`config.mk`:
```
export PLATFORM = ihp-sg13g2
export DESIGN_NAME = clock_alarm_ctrl
export DESIGN_NICKNAME = d
export VERILOG_FILES = /design/src/rtl/clock_pkg.sv /design/src/rtl/sec_tick_detect.sv /design/src/rtl/clock_alarm_ctrl.sv
export SDC_FILE = /design/constraint.sdc
export NUM_CORES = 1
export LEC_CHECK = 0
export ABC_AREA = 1
export BUFFER_PORTS_ARGS = -buffer_cell sg13g2_buf_4
export CAP_MARGIN = 20
export CORE_ASPECT_RATIO = 0.5
export CORE_MARGIN = 20
export CORE_UTILIZATION = 30
export DETAILED_ROUTE_END_ITERATION = 8
export MAX_ROUTING_LAYER = Metal4
export SLEW_MARGIN = 20
export SYNTH_ARGS = -nofsm -noshare
export SYNTH_HDL_FRONTEND = slang
export SYNTH_SLANG_ARGS = --single-unit
```
`constraint.sdc`:
```
create_clock -name clk -period 1.3 [get_ports clk]
set_input_delay 0.26 -clock clk [delete_from_list [all_inputs] [get_ports clk]]
set_output_delay 0.26 -clock clk [all_outputs]
set_load 0.05 [all_outputs]
```
`src/rtl/clock_pkg.sv`:
```
// Shared time-of-day types and limits for the clock top level and its alarm logic.
package clock_pkg;

    localparam int unsigned TIME_W  = 6;
    localparam int unsigned SEC_MAX = 59;
    localparam int unsigned MIN_MAX = 59;
    localparam int unsigned SNZ_CNT_W = 2;

    typedef enum logic [1:0] {
        IDLE,
        ARMED,
        RINGING,
        SNOOZE
    } alarm_state_e;

    typedef struct packed {
        logic [TIME_W-1:0] min;
        logic [TIME_W-1:0] sec;
    } alarm_time_t;

    // True when both fields are legal wall-clock values.
    function automatic logic time_valid(input logic [TIME_W-1:0] m, input logic [TIME_W-1:0] s);
        return (m <= TIME_W'(MIN_MAX)) && (s <= TIME_W'(SEC_MAX));
    endfunction

endpackage

```
`src/rtl/sec_tick_detect.sv`:
```
// Flags any change of the upstream seconds value, including 59->0 rollover and upstream resets.
module sec_tick_detect
    import clock_pkg::*;
(
    input  logic              clk,
    input  logic              reset,
    input  logic [TIME_W-1:0] seconds,
    output logic              sec_tick
);

    logic [TIME_W-1:0] seconds_q;

    always_ff @(posedge clk or negedge reset) begin
        if (!reset) begin
            seconds_q <= '0;
        end else begin
            seconds_q <= seconds;
        end
    end

    assign sec_tick = (seconds != seconds_q);

endmodule

```
`src/rtl/clock_alarm_ctrl.sv`:
```
// Alarm controller downstream of digital_clock: match, ring, snooze, dismiss and auto-timeout.
module clock_alarm_ctrl
    import clock_pkg::*;
#(
    parameter int unsigned RING_SECONDS   = 30,
    parameter int unsigned SNOOZE_SECONDS = 300,
    parameter int unsigned MAX_SNOOZES    = 3
) (
    input  logic                 clk,
    input  logic                 reset,
    input  logic [TIME_W-1:0]    seconds,
    input  logic [TIME_W-1:0]    minutes,
    input  logic [TIME_W-1:0]    alarm_min_in,
    input  logic [TIME_W-1:0]    alarm_sec_in,
    input  logic                 alarm_load,
    input  logic                 alarm_enable,
    input  logic                 snooze,
    input  logic                 dismiss,
    output logic                 ringing,
    output logic                 armed,
    output logic [SNZ_CNT_W-1:0] snooze_count,
    output logic                 missed,
    output logic                 load_err
);

    localparam int unsigned RING_W = (RING_SECONDS > 1) ? $clog2(RING_SECONDS) : 1;
    localparam int unsigned SNZ_W  = (SNOOZE_SECONDS > 1) ? $clog2(SNOOZE_SECONDS) : 1;

    localparam logic [RING_W-1:0]    RING_LAST    = RING_W'(RING_SECONDS - 1);
    localparam logic [SNZ_W-1:0]     SNZ_LAST     = SNZ_W'(SNOOZE_SECONDS - 1);
    localparam logic [SNZ_CNT_W-1:0] SNOOZE_LIMIT = SNZ_CNT_W'(MAX_SNOOZES);

    alarm_state_e         state, state_d;
    logic [RING_W-1:0]    ring_cnt, ring_cnt_d;
    logic [SNZ_W-1:0]     snz_cnt, snz_cnt_d;
    logic [SNZ_CNT_W-1:0] snooze_count_d;
    logic                 missed_d;
    alarm_time_t          alarm_q;
    logic                 sec_tick;
    logic                 match_c;
    logic                 load_ok_c;

    sec_tick_detect u_sec_tick (
        .clk      (clk),
        .reset    (reset),
        .seconds  (seconds),
        .sec_tick (sec_tick)
    );

    // Match only on the tick edge so a held time cannot re-trigger.
    assign match_c   = sec_tick && (seconds == alarm_q.sec) && (minutes == alarm_q.min);
    assign load_ok_c = time_valid(alarm_min_in, alarm_sec_in);

    // Next-state and counter update; enable beats dismiss beats snooze beats tick events.
    always_comb begin
        state_d        = state;
        ring_cnt_d     = ring_cnt;
        snz_cnt_d      = snz_cnt;
        snooze_count_d = snooze_count;
        missed_d       = 1'b0;

        if (!alarm_enable) begin
            state_d        = IDLE;
            ring_cnt_d     = '0;
            snz_cnt_d      = '0;
            snooze_count_d = '0;
        end else begin
            case (state)
                IDLE: begin
                    state_d = ARMED;
                end
                ARMED: begin
                    if (match_c) begin
                        state_d    = RINGING;
                        ring_cnt_d = '0;
                    end
                end
                RINGING: begin
                    if (dismiss) begin
                        state_d        = ARMED;
                        snooze_count_d = '0;
                    end else if (snooze && (snooze_count < SNOOZE_LIMIT)) begin
                        state_d        = SNOOZE;
                        snooze_count_d = snooze_count + SNZ_CNT_W'(1);
                        snz_cnt_d      = '0;
                    end else if (sec_tick) begin
                        // Terminal count holds; leaving the state is what ends it.
                        if (ring_cnt == RING_LAST) begin
                            state_d        = ARMED;
                            missed_d       = 1'b1;
                            snooze_count_d = '0;
                        end else begin
                            ring_cnt_d = ring_cnt + RING_W'(1);
                        end
                    end
                end
                SNOOZE: begin
                    if (dismiss) begin
                        state_d        = ARMED;
                        snooze_count_d = '0;
                    end else if (sec_tick) begin
                        if (snz_cnt == SNZ_LAST) begin
                            state_d    = RINGING;
                            ring_cnt_d = '0;
                        end else begin
                            snz_cnt_d = snz_cnt + SNZ_W'(1);
                        end
                    end
                end
                default: begin
                    state_d = IDLE;
                end
            endcase
        end
    end

    // State, counters and registered status outputs.
    always_ff @(posedge clk or negedge reset) begin
        if (!reset) begin
            state        <= IDLE;
            ring_cnt     <= '0;
            snz_cnt      <= '0;
            snooze_count <= '0;
            missed       <= 1'b0;
            ringing      <= 1'b0;
            armed        <= 1'b0;
        end else begin
            state        <= state_d;
            ring_cnt     <= ring_cnt_d;
            snz_cnt      <= snz_cnt_d;
            snooze_count <= snooze_count_d;
            missed       <= missed_d;
            ringing      <= (state_d == RINGING);
            armed        <= (state_d != IDLE);
        end
    end

    // Alarm time register; out-of-range loads are rejected and flagged.
    always_ff @(posedge clk or negedge reset) begin
        if (!reset) begin
            alarm_q  <= '0;
            load_err <= 1'b0;
        end else begin
            load_err <= alarm_load && !load_ok_c;
            if (alarm_load && load_ok_c) begin
                alarm_q <= '{min: alarm_min_in, sec: alarm_sec_in};
            end
        end
    end

endmodule

```
==> flow_summary.yaml <==
status:
  run_status: "finished clean"
timing:
  max_clock_freq_ghz: 0.8367
  final.setup_skew_ns: 0.002533
  worstMarginPinSlew_ns: 0.2732
  timing.final.hold_violations: 0
  final-setup-viol-count: 0
  final_min_period_over_clock_period_pct: 91.94
  drv_fanout: 0
  post-route-min-period_ns: 1.195
  slew_violations: 0
  final.hold.worst_slack_ns: 0.1893
  maxSlewHeadroom_pct: 89.10
cells_and_area:
  area_growth_syn_to_fin_pct: 23.67
  final_cells: 320
  layout.cells.most_common_list: "sg13g2_nand2_1 (42), sg13g2_dfrbpq_1 (40), sg13g2_buf_4 (36)"
  num-fill-cells: 777
  register_area_um2: 1960
  drive_above_1_share_pct: 19.69
  finish.instance_area_um2: 4739
  mostFrequentLayoutCell: "sg13g2_nand2_1"
  final_util_pct: 39.34
  antenna_cells_inserted: 0
  multiInputGateArea_um2: 1649
  design.final.nets: 352
route:
  route.metal4.wl_um: 161
  detail_route.iter0.violations: 75
  drt_pre_antenna_iters: 4
  wl_metal3_um: 3044
  drt_drc_violations_left: 0
  drt-wirelength-per-cell_um: 21.49
  detail_route.wirelength.metal2_um: 3670
  drt-vias-per-instance: 5.625
  route.final.wire_length_um: 6876
  drt.antenna.violating_nets: 0
  route.vias.total: 1800
worst_setup_path:
  path_buf_inv: 0
  type_of_origin_of_the_critical_path: "register"
  cp_data_arrival_time_ns: 1.23
  critical_path_peak_fanout: 4
  critPathMaxStageDelay_ns: 0.18
  worstPathRequired_ns: 1.34
  cp.depth: 10
  crit_path_top_delay_cell: "sg13g2_dfrbpq_1"
  critPathKind: "register to register"
  ff_to_ff_path_depth: 10
  cp_cell_instances: "nand2_1 -> nor2b_2 -> nand2_1 -> nor2_2 -> nand2_1 -> nor2_1 -> nand2_1 -> xnor2_1 -> nand3_1 -> o21ai_1"
  critical_path.most_common_cell: "sg13g2_nand2_1"
  timing.critical_path.max_delay_family: "simple AND/OR/NAND/NOR gates"
  cp-end-kind: "register"
clocking:
  cts.root.buffer_cell: "sg13g2_buf_8"
  worst_skew_pair.late_latency_ns: 0.17
  number_of_buffers_inserted_during_clock_tree_synthesis: 9
  max_h_tree_level: 3
  tritoncts: "done"
  worst_setup_hold_path_clk_slew_ns: 0.03
  max-clock-path-buffers: 2
  clock_sinks: 40
logic_synthesis:
  syn-cell-area_um2: 3832
  share_of_the_yosys_chip_area_belonging_to_registers_pct: 51.14
  synth_top_cells_by_area: "sg13g2_dfrbpq_1 (51%), sg13g2_nand2_1 (8.1%), sg13g2_nor2_1 (5.5%), sg13g2_a21oi_1 (4.7%), sg13g2_inv_1 (4.4%)"
  synth.lib_cells_used.distinct: 31
  leading_area_contributor_after_synthesis: "sg13g2_dfrbpq_1"
  total_of_flip_flops_plus_latches_after_synthesis: 40
  synth_nets: 283
  syn_avg_cell_area_um2: 15.15
  synthesis_warning_total: 1
  synthCells: 253
  synth_top_area_share_pct: 51.14
floorplanning:
  tap-cell-count: 0
  initial_core_util_pct: 31.81
  core_area_um2: 12050
  dieHeight_um: 119.9
  design.die.area_um2: 23960
  rows: 20
  io-pin-count: 36
  die_x_um: 199.8
min_path:
  worst_hold_path_type: "input port to register"
  min_path_cells: 1
grt:
  grt_max_degree: 9
  global_route.overflow_total: 0
  grt_pass1_vias: 1985
  track_usage_pct: 5.882
  grt_first_pass_wirelength_um: 11600
  initial_antenna_violation_count: 0
power_and_ir_drop:
  static-leakage-power_nw: 479.8
  power.ir.vdd_worst_uv: 12160
  pwr_density_cell_nw_per_um2: 592.2
placed_design:
  port_buffers: 35
  placed_area_um2: 4473
  gp_congestion: 0.6094
  dpl.cell_count: 305
  place.detailed.hpwl_um: 5549
job:
  max_cap_viol_count: 0
-- layout make-up --
class,count,area share [%]
clock buffer,9,4.479
inverter,33,3.943
sequential,40,41.35
multi-input combinational,176,34.80
timing repair buffer,62,15.43
-- sequential cells by signal (all words and copies together) (netlist names) --
name,flops
alarm_q,12
armed,1
load_err,1
missed,1
ring_cnt,5
ringing,1
snooze_count,2
snz_cnt,9
state,2
u_sec_tick.seconds_q,6
-- logic make-up after synthesis --
group                     Yosys count  share of synthesized area, %
xor gates and xnor gates           15                         5.682
muxes                               3                         1.420
AOI/OAI and AO/OA                  37                         9.043
buffers and inverters              37                         6.108
and+or+nand+nor                   121                         26.61
DFF                                40                         51.14
-- metal layers --
layer / GRT usage [%] / vias up / share of wire [%]
Metal5: - / - / 0
Metal4: 0.2290 / 0 / 2.3
Metal3: 6.730 / 36 / 44
Metal2: 10.42 / 781 / 53
Metal1: - / 983 / -
-- Yosys cell counts (all sizes together) --
master,number
a21o,1
a21oi,21
a22oi,1
and2,1
and3,1
buf,4
dfrbpq,40
inv,33
mux2,3
nand2,46
nand2b,3
nand3,13
nand3b,3
nand4,3
nor2,33
nor2b,8
nor3,5
nor4,4
o21ai,14
or2,1
xnor2,11
xor2,4
-- worst paths after layout --
kind	slack, ns	from	end
hold / removal	0.19	seconds[1]	u_sec_tick.seconds_q[1]
setup reg to reg	0.10	snz_cnt[1]	snz_cnt[8]
max in group asynchronous	0.62	reset	alarm_q[4]
setup / recovery	0.10	snz_cnt[1]	snz_cnt[8]
min in group asynchronous	0.31	reset	state[0]
hold reg to reg	0.29	snz_cnt[1]	snz_cnt[1]
-- stage by stage --
| stage | setup TNS, ns | total power, mW | setup WS [ns] |
|---|---|---|---|
| detailed placement | -0.06699 | 2.004 | -0.03112 |
| CTS | 0 | 2.828 | 0.09683 |
| floorplan | 0 | 1.885 | 0.06330 |
| global route | -0.01423 | 2.901 | -0.01423 |
| finish | 0 | 2.806 | 0.1048 |
| global placement | 0 | 1.999 | 0.01173 |
-- power by group --
group	switching [mW]	total, mW	internal [mW]
sequential	0.0239	1.75	1.73
combinational	0.118	0.240	0.121
clock	0.310	0.817	0.507
-- timing repair --
item | 4_1_cts | 5_1_grt
endpoints found under the setup margin | 0 | 7
setup buffers | 0 | 6
hold buffers | 0 | 0
hold endpoints to repair | 0 | 0
gates resized for setup | 0 | 3
Power figures use the tool's default switching activity.
